===== src/rtl/la_code_if.sv =====
// Address/data bus of the 5x5 matrix capture block.
// value[r-1][c-1] carries A[r][c] (value11..value55); valued[r-1][c-1] carries valueRCd.
interface la_code_if;
  logic [4:0]            address;
  logic [31:0]           data_out;
  logic [4:0][4:0][31:0] value;
  logic [4:0][4:0][31:0] valued;

  modport master (output address, input data_out, value, valued);
  modport slave  (input address, output data_out, value, valued);
endinterface


===== src/rtl/la_code.sv =====
// 5x5 coefficient-ROM matrix capture: loads A element-by-element from a fixed ROM
// and keeps a registered transpose bank one clock behind it.

// One matrix element: its A register plus the A^T register fed from the mirrored cell.
module la_cell (
  input  logic        clk,
  input  logic        reset,
  input  logic        wr,
  input  logic [31:0] din,
  input  logic [31:0] tin,
  output logic [31:0] val,
  output logic [31:0] vald
);
  always_ff @(posedge clk) begin
    if (reset) begin
      val  <= '0;
      vald <= '0;
    end else begin
      if (wr) val <= din;
      vald <= tin;
    end
  end
endmodule

module la_code #(
  parameter logic [31:0] ROM_BASE = 32'd1
) (
  input  logic       clk,
  input  logic       reset,
  la_code_if.slave   bus
);
  localparam int N = 5;

  logic                  in_range;
  logic [31:0]           rom_word;
  logic [N-1:0][N-1:0][31:0] val;
  logic [N-1:0][N-1:0][31:0] vald;

  // ROM is rom[k] = ROM_BASE + k; addresses 25..31 read as zero and write nothing.
  always_comb begin
    in_range = (bus.address < 5'd25);
    rom_word = in_range ? (ROM_BASE + 32'(bus.address)) : '0;
  end

  always_ff @(posedge clk) begin
    if (reset) bus.data_out <= '0;
    else       bus.data_out <= rom_word;
  end

  // Cell (r,c) samples the mirrored cell (c,r) for its transpose entry.
  for (genvar r = 0; r < N; r++) begin : g_row
    for (genvar c = 0; c < N; c++) begin : g_col
      la_cell u_cell (
        .clk   (clk),
        .reset (reset),
        .wr    (in_range && (bus.address == 5'(N*r + c))),
        .din   (rom_word),
        .tin   (val[c][r]),
        .val   (val[r][c]),
        .vald  (vald[r][c])
      );
    end
  end

  assign bus.value  = val;
  assign bus.valued = vald;
endmodule


===== src/flat_wrapper.sv =====
// flat-port wrapper written by rule: the top's interface ports become plain ports
module la_code_flat 
#(
  parameter logic [31:0] ROM_BASE = 32'd1
)
  (clk, reset, bus_address, bus_data_out, bus_value, bus_valued);
  la_code_if bus_i ();
  input  logic clk;
  input  logic reset;
  input wire logic [$bits(bus_i.address)-1:0] bus_address;
  output wire logic [$bits(bus_i.data_out)-1:0] bus_data_out;
  output wire logic [$bits(bus_i.value)-1:0] bus_value;
  output wire logic [$bits(bus_i.valued)-1:0] bus_valued;
  assign bus_i.address = bus_address;
  assign bus_data_out = bus_i.data_out;
  assign bus_value = bus_i.value;
  assign bus_valued = bus_i.valued;
  la_code #(.ROM_BASE(ROM_BASE)) u_core (.clk(clk), .reset(reset), .bus(bus_i));
endmodule

===== config.mk =====
export PLATFORM = asap7
export DESIGN_NAME = la_code_flat
export DESIGN_NICKNAME = d
export VERILOG_FILES = /design/src/rtl/la_code_if.sv /design/src/rtl/la_code.sv /design/src/flat_wrapper.sv
export SDC_FILE = /design/constraint.sdc
export NUM_CORES = 1
export LEC_CHECK = 0
export ABC_AREA = 1
export BUFFER_PORTS_ARGS = -buffer_cell BUFx2_ASAP7_75t_R
export CAP_MARGIN = 20
export CORE_AREA = 2 2 54.5 54.7
export CORNER = TC
export DETAILED_ROUTE_END_ITERATION = 10
export DIE_AREA = 0 0 56.5 56.7
export PLACE_DENSITY = 0.3
export SYNTH_ARGS = -nofsm -noshare
export SYNTH_HDL_FRONTEND = slang
export SYNTH_SLANG_ARGS = --single-unit
export TNS_END_PERCENT = 20

===== constraint.sdc =====
# times in ps, capacitances in fF
create_clock -name clk -period 240 [get_ports clk]
set_clock_uncertainty 15 [all_clocks]
set_input_delay 48 -clock clk [delete_from_list [all_inputs] [get_ports clk]]
set_output_delay 48 -clock clk [all_outputs]
set_load 1 [all_outputs]

==> run_results.csv, run 1 <==
group,metric,value,unit
run_status,outcome,"finished with violations",
run_status,violations,"negative setup slack",
hold_path,worstHoldStart,"bus_address[2]",
clock_tree,tritoncts,"built",
placement,quantity_of_i_o_buffers_inserted_on_ports,261,
critical_path,worst_setup_path_end_kind,"output port",
synth,ys_seq_elements,255,
finish,layout-drive-gt1-share,20.0,%
critical_path,critical_path.top_delay_family,"flip-flops",
timing,rsz0062_at_grt,"true",
floorplan,design.die.area,3200,um2
synth,syn_area,224,um2
timing,finish_stage_setup_viols,84,
grt,wire_length_of_the_first_global_routing_pass,12400,um
floorplan,fp-row-count,194,
timing,achievable-frequency,3910,MHz
critical_path,worst_r2r_endpoint,"u_core.g_row[3].g_col[2].u_cell.val[0]",
synth,ys_dominant_reg_cell,"DFFHQNx1_ASAP7_75t_R",
synth,synth_top_area_cells,"BUFx2_ASAP7_75t_R (45%), DFFHQNx1_ASAP7_75t_R (33%), INVx1_ASAP7_75t_R (5.1%)",
clock_tree,cts-htree-levels,1,
synth,ys.warnings.count,1,
drt,drc,0,
placement,detailedPlacementHpwl,8660,um
finish,instances_no_fill,3239,
critical_path,critical_path.max_stage_delay,75,ps
critical_path,rr_startpoint,"u_core.g_row[3].g_col[2].u_cell.val[0]",
critical_path,timing.reg2reg.worst_path_depth,3,
synth,synth.top_cells.by_count,"BUFx2_ASAP7_75t_R (1394), INVx1_ASAP7_75t_R (262), DFFHQNx1_ASAP7_75t_R (255)",
timing,post-route-period-util,107,%
hold_path,worst_hold_path.num_cells,4,
timing,worst_pin_slew,91.0,ps
hold_path,timing.hold.worst.class,"input port to register",
critical_path,crit_path_cell_trace,"INVx2, BUFx3",
timing,timing.slew.headroom,71.6,%
grt,number_of_global_route_vias_before_repair,12994,
floorplan,core_area,2750,um2
floorplan,floorplan.initialDensity,8.15,%
clock_tree,cts.clk_slew.worst_paths,16,ps
finish,fin_nets,2652,
drt,drtPass1Iterations,6,
timing,timing.final.crit_period,256,ps
drt,drt_iter0_markers,108,
synth,synthDominantCellAreaShare,45.4,%
synth,postSynthAreaPerCell,0.0999,um2
clock_tree,clock_latency_reported_for_the_late_side_of_the_worst_skew_pair,88,ps
critical_path,setup.worst_path.start_class,"register",
clock_tree,clockRootBuffer,"BUFx16f_ASAP7_75t_R",
floorplan,ios,1639,
finish,nFillCells,10476,
timing,post-route-worst-setup-slack,-16.0,ps
hold_path,min_to,"u_core.g_row[4].g_col[0].u_cell.val[3]",
synth,post_syn_instances,2240,
grt,grt_util_all_layers,3.37,%
critical_path,path_max_fanout,2,
critical_path,arrival,193,ps
drt,vias,13355,
critical_path,critPathBufInv,2,
power_and_ir_drop,cellLeakagePower,196,nW
synth,synth_async_sr_flop_share,0,%
drt,drtAntennaViolNets,0,
power_and_ir_drop,worst_ir_drop_vdd,0.00501,V
finish,areaGrowthSynthToFinish,9.83,%
grt,globalRoute.totalOverflow,0,
synth,yosysTopAreaCell,"BUFx2_ASAP7_75t_R",
finish,layout.core_utilization,8.95,%
power_and_ir_drop,pwr_density_cell,12200,nW/um2
floorplan,chipHeight,56.7,um
clock_tree,cts-buffers-inserted,19,
clock_tree,cts-root-to-sink-buffers,3,
critical_path,required,177,ps
synth,yosysUniqueCellTypes,32,
floorplan,die-width,56.5,um
timing,maxSlewViolCount,0,
run,max_cap_violations,0,
drt,wl_per_cell,3.00,um
synth,yosysSeqAreaShare,33.2,%
finish,antenna_cells_inserted,0,
placement,placed_cells_incl_taps,3110,
critical_path,flop2flop_setup_slack,31,ps
synth,yosys.cell_count.top_type,"BUFx2_ASAP7_75t_R",
timing,hold_viol,0,
drt,postRouteWirelength,9700,um
critical_path,cp-startpoint,"u_core.g_row[3].g_col[2].u_cell.val[0]",
drt,vias_per_cell,4.12,
clock_tree,cts_sinks,255,
critical_path,crit_slowest_cell,"DFFHQNx2_ASAP7_75t_R",
critical_path,setup.worst_path.class,"register to output port",
grt,pin_count_of_the_biggest_net_entering_global_routing,26,
placement,routability_congestion_estimate_from_global_placement,0.538,
power_and_ir_drop,totalPowerFinal,3.00,mW
==> power by group <==
group | internal [mW] | switching, mW | total [mW]
Clock | 0.862 | 0.528 | 1.39
Combinational | 0.0558 | 0.272 | 0.328
Sequential | 1.28 | 0.00750 | 1.29
==> what timing repair did <==
action	in CTS	in global routing
endpoints found under the hold margin	89	0
resized for setup	299	6
hold buffers	17	0
setup endpoints to repair	255	217
setup buffers	47	34
==> cells by family after synthesis <==
family	count (synthesis)	synth area share [%]
buffers and inverters	1680	51.8
AOI/OAI and AO/OA	95	5.63
and+or+nand+nor	208	9.20
xor gates and xnor gates	1	0.0717
DFF	255	33.2
other	1	0.0195
==> per-stage QoR <==
stage	instance area, um2	setup slack [ps]	hold WS, ps	TNS, ps
6_report	246	-16.0	21.3	-389
5_1_grt	246	-38.5	13.1	-2959
4_1_cts	243	-45.2	1.57	-4941
3_5_place_dp	222	-5.06	39.8	-11.9
3_3_place_gp	222	-7.46	39.4	-23.9
2_1_floorplan	284	36.3	38.1	0
==> cell type report <==
cell class | instances | area (um2) | area share, %
clock inverters | 5 | 0.729 | 0.297
inverters | 269 | 12.4 | 5.04
tie cells | 1377 | 60.2 | 24.5
clock buffers | 26 | 9.19 | 3.74
well taps | 584 | 17.0 | 6.93
multi-input cells | 304 | 33.4 | 13.6
repair buffers | 419 | 38.5 | 15.6
flip-flops and latches | 255 | 74.4 | 30.3
==> worst max path at each step <==
| stage | end | cells after the start |
|---|---|---|
| final | bus_value[544] | 2 |
| after global routing | bus_value[544] | 2 |
| after CTS | bus_value[544] | 2 |
| after detailed placement | u_core.g_row[4].g_col[0].u_cell.val[1] | 6 |
| after global placement | u_core.g_row[4].g_col[0].u_cell.val[1] | 6 |
| after floorplan | u_core.g_row[3].g_col[2].u_cell.val[0] | 5 |
==> placed cells by master, fill, tap and decap left out, drive strengths merged <==
master	synthesis	final
BUF	1411	445
TIELO	1	1377
AO21	5	5
AND3	16	16
AOI211	30	30
OR3	2	2
AND2	19	19
NAND2	23	23
NOR3	13	13
INV	269	273
OA211	1	1
OAI21	2	2
XOR2	1	1
DFFHQN	255	255
AND4	1	1
NOR2	134	134
AOI21	52	52
OA21	5	5
CKINVDC	0	1
==> layer usage <==
| metal | global-route usage [%] | wire, um | vias up |
|---|---|---|---|
| M7 | 0 | 0 | - |
| M6 | 0 | 0 | 0 |
| M5 | 1.59 | 903 | 0 |
| M4 | 3.46 | 1870 | 856 |
| M3 | 5.45 | 3520 | 1875 |
| M2 | 6.41 | 3420 | 5985 |
| M1 | - | - | 4639 |
==> registers in the layout, indices dropped and copies added (netlist names) <==
name,cells
u_core.bus.data_out,5
u_core.g_row.g_col.u_cell.vald,125
u_core.g_row.g_col.u_cell.val,125
==> worst min-delay path, stage by stage <==
cell and delay (ps):
BUFx2_ASAP7_75t_R 14, BUFx2_ASAP7_75t_R 26, NAND2x1_ASAP7_75t_R 13, OA211x2_ASAP7_75t_R 31
Power figures use the tool's default switching activity.
==> run 2: changes to the inputs <==
ABC_AREA = unset   (was 1)
CORE_AREA = 2 2 54 54.2   (was 2 2 54.5 54.7)
DIE_AREA = 0 0 56 56.2   (was 0 0 56.5 56.7)
==> run 2 against run 1 <==
  * The run still ends with negative setup slack unresolved
  * Fmax decreased by 0.94%
  * Power up 5.6%
  * Combinational power about the same
  * Critical endpoint is now bus_value[225]
  * Worst setup slack lost 2.4 ps
  * Area after synthesis fell by 1.7%
  * Hold slack worse by 4.1 ps
==> run_results.csv, run 2 <==
group,metric,value,unit
synth,synth.top_cells.by_count,"BUFx2_ASAP7_75t_R (1398), INVx1_ASAP7_75t_R (258), DFFHQNx1_ASAP7_75t_R (255)",
finish,fin_nets,2666,
critical_path,critical_path_cell_count,2,
synth,yosysUniqueCellTypes,30,
drt,vias_per_cell,4.10,
clock_tree,tritoncts,"built",
synth,ys_dominant_reg_cell,"DFFHQNx1_ASAP7_75t_R",
drt,vias,13328,
grt,globalRoute.totalOverflow,0,
floorplan,core_area,2690,um2
floorplan,ios,1639,
critical_path,crit_slowest_cell,"DFFHQNx2_ASAP7_75t_R",
critical_path,cp-startpoint,"u_core.g_row[1].g_col[2].u_cell.val[1]",
grt,wire_length_of_the_first_global_routing_pass,13200,um
grt,pin_count_of_the_biggest_net_entering_global_routing,24,
placement,detailedPlacementHpwl,9290,um
timing,post-route-worst-setup-slack,-18.5,ps
timing,hold_ws,17.3,ps
power_and_ir_drop,cellLeakagePower,202,nW
floorplan,die-width,56,um
critical_path,worst_setup_path_end_kind,"output port",
power_and_ir_drop,p_clk_share,49.1,%
finish,largest_registers,"u_core.g_row.g_col.u_cell.val x125, u_core.g_row.g_col.u_cell.vald x125, u_core.bus.data_out x5",
clock_tree,cts-buffers-inserted,21,
drt,drtPass1Iterations,4,
timing,worst_pin_slew,76.4,ps
synth,ys.warnings.count,1,
power_and_ir_drop,pwr_density_cell,12900,nW/um2
clock_tree,cts-root-to-sink-buffers,3,
synth,synth_top_area_cells,"BUFx2_ASAP7_75t_R (46%), DFFHQNx1_ASAP7_75t_R (34%), NOR2x1_ASAP7_75t_R (6.4%)",
critical_path,rr_startpoint,"u_core.g_row[1].g_col[2].u_cell.val[1]",
floorplan,floorplan.initialDensity,8.17,%
drt,drtAntennaViolNets,0,
critical_path,arrival,195,ps
clock_tree,clock_latency_reported_for_the_late_side_of_the_worst_skew_pair,93,ps
clock_tree,clockRootBuffer,"BUFx16f_ASAP7_75t_R",
power_and_ir_drop,worst_ir_drop_vdd,0.00489,V
drt,drt_iter0_markers,172,
critical_path,timing.reg2reg.worst_path_depth,2,
floorplan,fp-row-count,192,
timing,timing.final.crit_period,258,ps
synth,synthDominantCellAreaShare,46.3,%
floorplan,design.die.area,3150,um2
clock_tree,cts.clk_slew.worst_paths,17,ps
drt,route.layer.m2.wl,3250,um
drt,detailroute.wirelength.m3,4020,um
power_and_ir_drop,reported_net_switching_power,0.914,mW
timing,post-route-period-util,108,%
placement,routability_congestion_estimate_from_global_placement,0.537,
power_and_ir_drop,share_seq_of_total_power,40.5,%
finish,antenna_cells_inserted,0,
clock_tree,cts_sinks,255,
drt,drc,0,
synth,syn_area,220,um2
power_and_ir_drop,switching_share,28.8,%
floorplan,chipHeight,56.2,um
synth,postSynthAreaPerCell,0.0981,um2
run_status,outcome,"finished with violations",
timing,finish_stage_setup_viols,119,
timing,hold_viol,0,
timing,achievable-frequency,3870,MHz
critical_path,required,177,ps
power_and_ir_drop,comb_power_share,10.4,%
critical_path,critical_path.max_stage_delay,70,ps
timing,maxSlewViolCount,0,
synth,synth_async_sr_flop_share,0,%
synth,ys_seq_elements,255,
synth,yosysTopAreaCell,"BUFx2_ASAP7_75t_R",
synth,yosysSeqAreaShare,33.8,%
critical_path,setup.worst_path.start_class,"register",
finish,most_common_library_cell_in_the_layout_ignoring_fill_and_taps,"TIELOx1_ASAP7_75t_R",
finish,layout-drive-gt1-share,20.6,%
timing,timing.slew.headroom,76.1,%
drt,postRouteWirelength,10400,um
critical_path,cp-endpoint,"bus_value[225]",
critical_path,path_max_fanout,2,
critical_path,critPathBufInv,2,
placement,quantity_of_i_o_buffers_inserted_on_ports,261,
run,max_cap_violations,0,
clock_tree,cts-htree-levels,1,
drt,wl_per_cell,3.20,um
power_and_ir_drop,internal_power,2.26,mW
critical_path,crit_path_cell_trace,"INVx2, BUFx3",
run_status,violations,"negative setup slack",
finish,layout_common_cells,"TIELOx1_ASAP7_75t_R (1377), BUFx3_ASAP7_75t_R (364), DFFHQNx1_ASAP7_75t_R (246)",
placement,detailedPlace.worstSlack,-5.22,ps
synth,post_syn_instances,2242,
grt,grt_util_all_layers,3.70,%
finish,areaGrowthSynthToFinish,12.2,%
drt,route.m4.wl,2140,um
timing,rsz0062_at_grt,"true",
synth,yosys.cell_count.top_type,"BUFx2_ASAP7_75t_R",
critical_path,setup.worst_path.class,"register to output port",
critical_path,worst_r2r_endpoint,"u_core.g_row[2].g_col[1].u_cell.vald[1]",
critical_path,critical_path.top_delay_family,"flip-flops",
grt,number_of_global_route_vias_before_repair,13089,
critical_path,flop2flop_setup_slack,86,ps
hold_path,timing.hold.worst.class,"input port to register",
## run 2: cell count changes in the layout (fill, tap and decap cells not counted), sizes merged, moves of 6 or more
cell / before / now
NOR2: 134 / 161
OR4: 0 / 6
AOI211: 30 / 0
BUF: 445 / 454
INV: 273 / 266
NOR3: 13 / 1
NAND2: 23 / 6
CKINVDC: 1 / 8
OR5: 0 / 10
## run 2: worst register-to-register path, stage by stage (launching register included)
cell and delay (ps):
DFFHQNx2_ASAP7_75t_R 70, BUFx3_ASAP7_75t_R 32, NOR2x1_ASAP7_75t_R 14
## run 2: area by class of cell
class,count,area (um2)
fill,10443,2450
sequential,255,74.5
timing repair buffer,429,40.0
tie,1377,60.2
clock inverter,12,3.43
clock buffer,25,9.35
multi-input combinational,313,30.5
tap,578,16.9
inverter,262,12.0
## run 2: how the worst min path moves through the flow
stage	start	end	slack [ps]	depth (start not counted)
after floorplan	u_core.g_row[2].g_col[1].u_cell.val[0]	u_core.g_row[1].g_col[2].u_cell.vald[0]	38	1
after global placement	u_core.g_row[1].g_col[0].u_cell.val[3]	u_core.g_row[0].g_col[1].u_cell.vald[3]	40	1
after detailed placement	u_core.g_row[1].g_col[2].u_cell.val[3]	u_core.g_row[2].g_col[1].u_cell.vald[3]	39	1
after CTS	reset	u_core.g_row[2].g_col[3].u_cell.val[1]	0.3	4
after global routing	bus_address[0]	u_core.bus.data_out[1]	13	5
final	bus_address[0]	u_core.bus.data_out[1]	17	5
## run 2: metrics by stage
| stage | setup TNS [ps] | area (um2) | cells | power (mW) | util [%] |
|---|---|---|---|---|---|
| after global routing | -3473 | 247 | 3251 | 3.31 | 9.16 |
| after floorplan | 0 | 280 | 3618 | 1.91 | - |
| after global placement | -24.7 | 218 | 3093 | 1.60 | 8.10 |
| after detailed placement | -26.4 | 218 | 3093 | 1.60 | 8.10 |
| final | -956 | 247 | 3251 | 3.17 | 9.16 |
| after CTS | -6450 | 242 | 3199 | 3.19 | 8.98 |
## run 2: power by group through the flow
stage	logic, mW	registers (mW)	clock network [mW]
global placement	0.269	1.33	0
detailed placement	0.268	1.33	0
global route	0.369	1.28	1.66
CTS	0.283	1.28	1.62
finish	0.329	1.28	1.56
floorplan	0.585	1.33	0
## run 2: logic make-up after synthesis
family / after synthesis / synth area share (%)
other cells: 1 / 0.0199
flops: 255 / 33.8
buf+inv: 1673 / 52.3
xor+xnor: 2 / 0.146
simple gates: 235 / 9.68
compound gates: 76 / 4.03
## run 2: metal layers
metal	share of wire [%]	vias to the layer above	GRT usage [%]
M7	0	-	0
M3	39	1837	6.46
M4	21	876	4.00
M1	-	4672	-
M5	9.5	2	1.69
M2	31	5941	6.35
M6	0	0	0
## run 2: repair_timing
item / in CTS / in global routing
hold endpoints to repair: 82 / 0
hold buffers: 14 / 0
endpoints found under the setup margin: 255 / 250
gates resized for setup: 303 / 16
setup buffers: 55 / 52
==> run 3: changes to the inputs <==
CELL_PAD_IN_SITES_DETAIL_PLACEMENT = 1   (was unset)
CELL_PAD_IN_SITES_GLOBAL_PLACEMENT = 2   (was unset)
CORE_AREA = 2 2 53.6 53.8   (was 2 2 54 54.2)
DIE_AREA = 0 0 55.6 55.8   (was 0 0 56 56.2)
PLACE_DENSITY = 0.43   (was 0.3)
==> run 3 against run 2 <==
  * The run still ends with negative setup slack unresolved
  * Global-route usage grew 0.11 points
  * Routed wire length grew 1.6%
  * Final cell count grew 0.31%
  * First-iteration DRC count shrank 37%
  * Critical path type unchanged
==> run_results.csv, run 3 (synthesis results as in run 2) <==
group,metric,value,unit
critical_path,path_max_fanout,2,
run,max_cap_violations,0,
finish,largest_registers,"u_core.g_row.g_col.u_cell.val x125, u_core.g_row.g_col.u_cell.vald x125, u_core.bus.data_out x5",
drt,vias_per_cell,4.07,
power_and_ir_drop,pwr_density_cell,13200,nW/um2
timing,timing.slew.headroom,81.3,%
floorplan,design.die.area,3100,um2
clock_tree,cts-htree-levels,1,
drt,drtAntennaViolNets,0,
grt,wire_length_of_the_first_global_routing_pass,13200,um
clock_tree,clockRootBuffer,"BUFx16f_ASAP7_75t_R",
critical_path,crit_slowest_cell,"DFFHQNx2_ASAP7_75t_R",
timing,maxSlewViolCount,0,
floorplan,core_area,2660,um2
drt,wl_per_cell,3.24,um
critical_path,setup.worst_path.class,"register to output port",
clock_tree,cts-buffers-inserted,22,
finish,layout-drive-gt1-share,20.0,%
finish,nFillCells,11380,
clock_tree,cts_sinks,255,
timing,post-route-period-util,110,%
floorplan,floorplan.initialDensity,8.28,%
finish,layout_common_cells,"TIELOx1_ASAP7_75t_R (1377), BUFx3_ASAP7_75t_R (388), INVx1_ASAP7_75t_R (251), DFFHQNx1_ASAP7_75t_R (251), NOR2x1_ASAP7_75t_R (161)",
critical_path,setup.worst_path.start_class,"register",
timing,finish_stage_setup_viols,135,
finish,areaGrowthSynthToFinish,12.4,%
critical_path,arrival,201,ps
timing,hold_ws,25.4,ps
drt,detailroute.wirelength.m3,4070,um
timing,worst_pin_slew,59.8,ps
finish,antenna_cells_inserted,0,
drt,route.layer.m2.wl,3230,um
clock_tree,cts-root-to-sink-buffers,3,
grt,grt_util_all_layers,3.81,%
power_and_ir_drop,cellLeakagePower,201,nW
hold_path,timing.hold.worst.class,"input port to register",
power_and_ir_drop,worst_ir_drop_vdd,0.00748,V
placement,detailedPlacementHpwl,9410,um
timing,rsz0062_at_grt,"true",
timing,tns,-881,ps
drt,postRouteWirelength,10600,um
floorplan,ios,1639,
grt,globalRoute.totalOverflow,0,
clock_tree,clock_latency_reported_for_the_late_side_of_the_worst_skew_pair,100,ps
timing,timing.final.crit_period,264,ps
clock_tree,cts.clk_slew.worst_paths,17,ps
floorplan,fp-row-count,191,
drt,drc,0,
timing,achievable-frequency,3780,MHz
drt,vias,13256,
placement,placed_cells_incl_taps,3111,
drt,route.m4.wl,2030,um
critical_path,worst_setup_path_end_kind,"output port",
critical_path,crit_path_cell_trace,"INVx2, BUFx6f",
timing,hold_viol,0,
critical_path,required,177,ps
finish,layout.core_utilization,9.31,%
grt,pin_count_of_the_biggest_net_entering_global_routing,24,
finish,fin_nets,2679,
placement,detailedPlace.worstSlack,-8.88,ps
timing,post-route-worst-setup-slack,-24.4,ps
placement,dpl-instance-area,220,um2
run_status,outcome,"finished with violations",
finish,footprint_of_the_multi_input_gates,30.5,um2
finish,instances_no_fill,3261,
finish,most_common_library_cell_in_the_layout_ignoring_fill_and_taps,"TIELOx1_ASAP7_75t_R",
placement,quantity_of_i_o_buffers_inserted_on_ports,261,
drt,drt_iter0_markers,108,
placement,routability_congestion_estimate_from_global_placement,0.531,
grt,number_of_global_route_vias_before_repair,13639,
finish,layout.area.seq,74.4,um2
power_and_ir_drop,totalPowerFinal,3.25,mW
floorplan,die-width,55.6,um
critical_path,critical_path.max_stage_delay,71,ps
floorplan,chipHeight,55.8,um
drt,drtPass1Iterations,4,
finish,final_area,247,um2
clock_tree,tritoncts,"built",
run_status,violations,"negative setup slack",
[run 3: area by class of cell]
type | count | share of cell area [%]
sequential | 255 | 30.1
tie | 1377 | 24.4
timing repair buffer | 441 | 16.3
multi-input combinational | 313 | 12.3
tap | 575 | 6.78
inverter | 262 | 4.72
clock buffer | 27 | 4.13
clock inverter | 11 | 1.24
[run 3: metal layers]
layer	part of all wire [%]	GRT usage, %
M2	31	6.28
M7	0	0
M6	0.0095	0
M3	39	6.78
M5	12	1.95
M4	19	4.01
[run 3: final timing paths]
check | startpoint | slack [ps] | endpoint | cells past startpoint
max | u_core.g_row[4].g_col[2].u_cell.val[2] | -24 | bus_value[706] | 2
min | bus_address[3] | 25 | u_core.g_row[3].g_col[1].u_cell.val[4] | 5
max reg2reg | u_core.g_row[1].g_col[2].u_cell.val[3] | 89 | u_core.g_row[1].g_col[2].u_cell.val[3] | 4
min reg2reg | u_core.g_row[0].g_col[2].u_cell.val[3] | 34 | u_core.g_row[2].g_col[0].u_cell.vald[3] | 1
[run 3: worst max-delay path: cells and delay by family, from the launching register on]
kind,cells,cell delay (ps)
flip-flops,1,71
buffers and inverters,2,33
[run 3: timing repair]
action	CTS	global route
setup endpoints to repair	255	255
hold endpoints to repair	61	0
gates resized for setup	269	9
setup buffers	50	49
cloned	0	0
hold buffers	13	0
[run 3: power by group]
group          leakage (nW)  internal (mW)  total [mW]  switching, mW
combinational           127         0.0608       0.339          0.278
clock                  18.5          0.996        1.63          0.633
sequential             56.1           1.28        1.29        0.00688
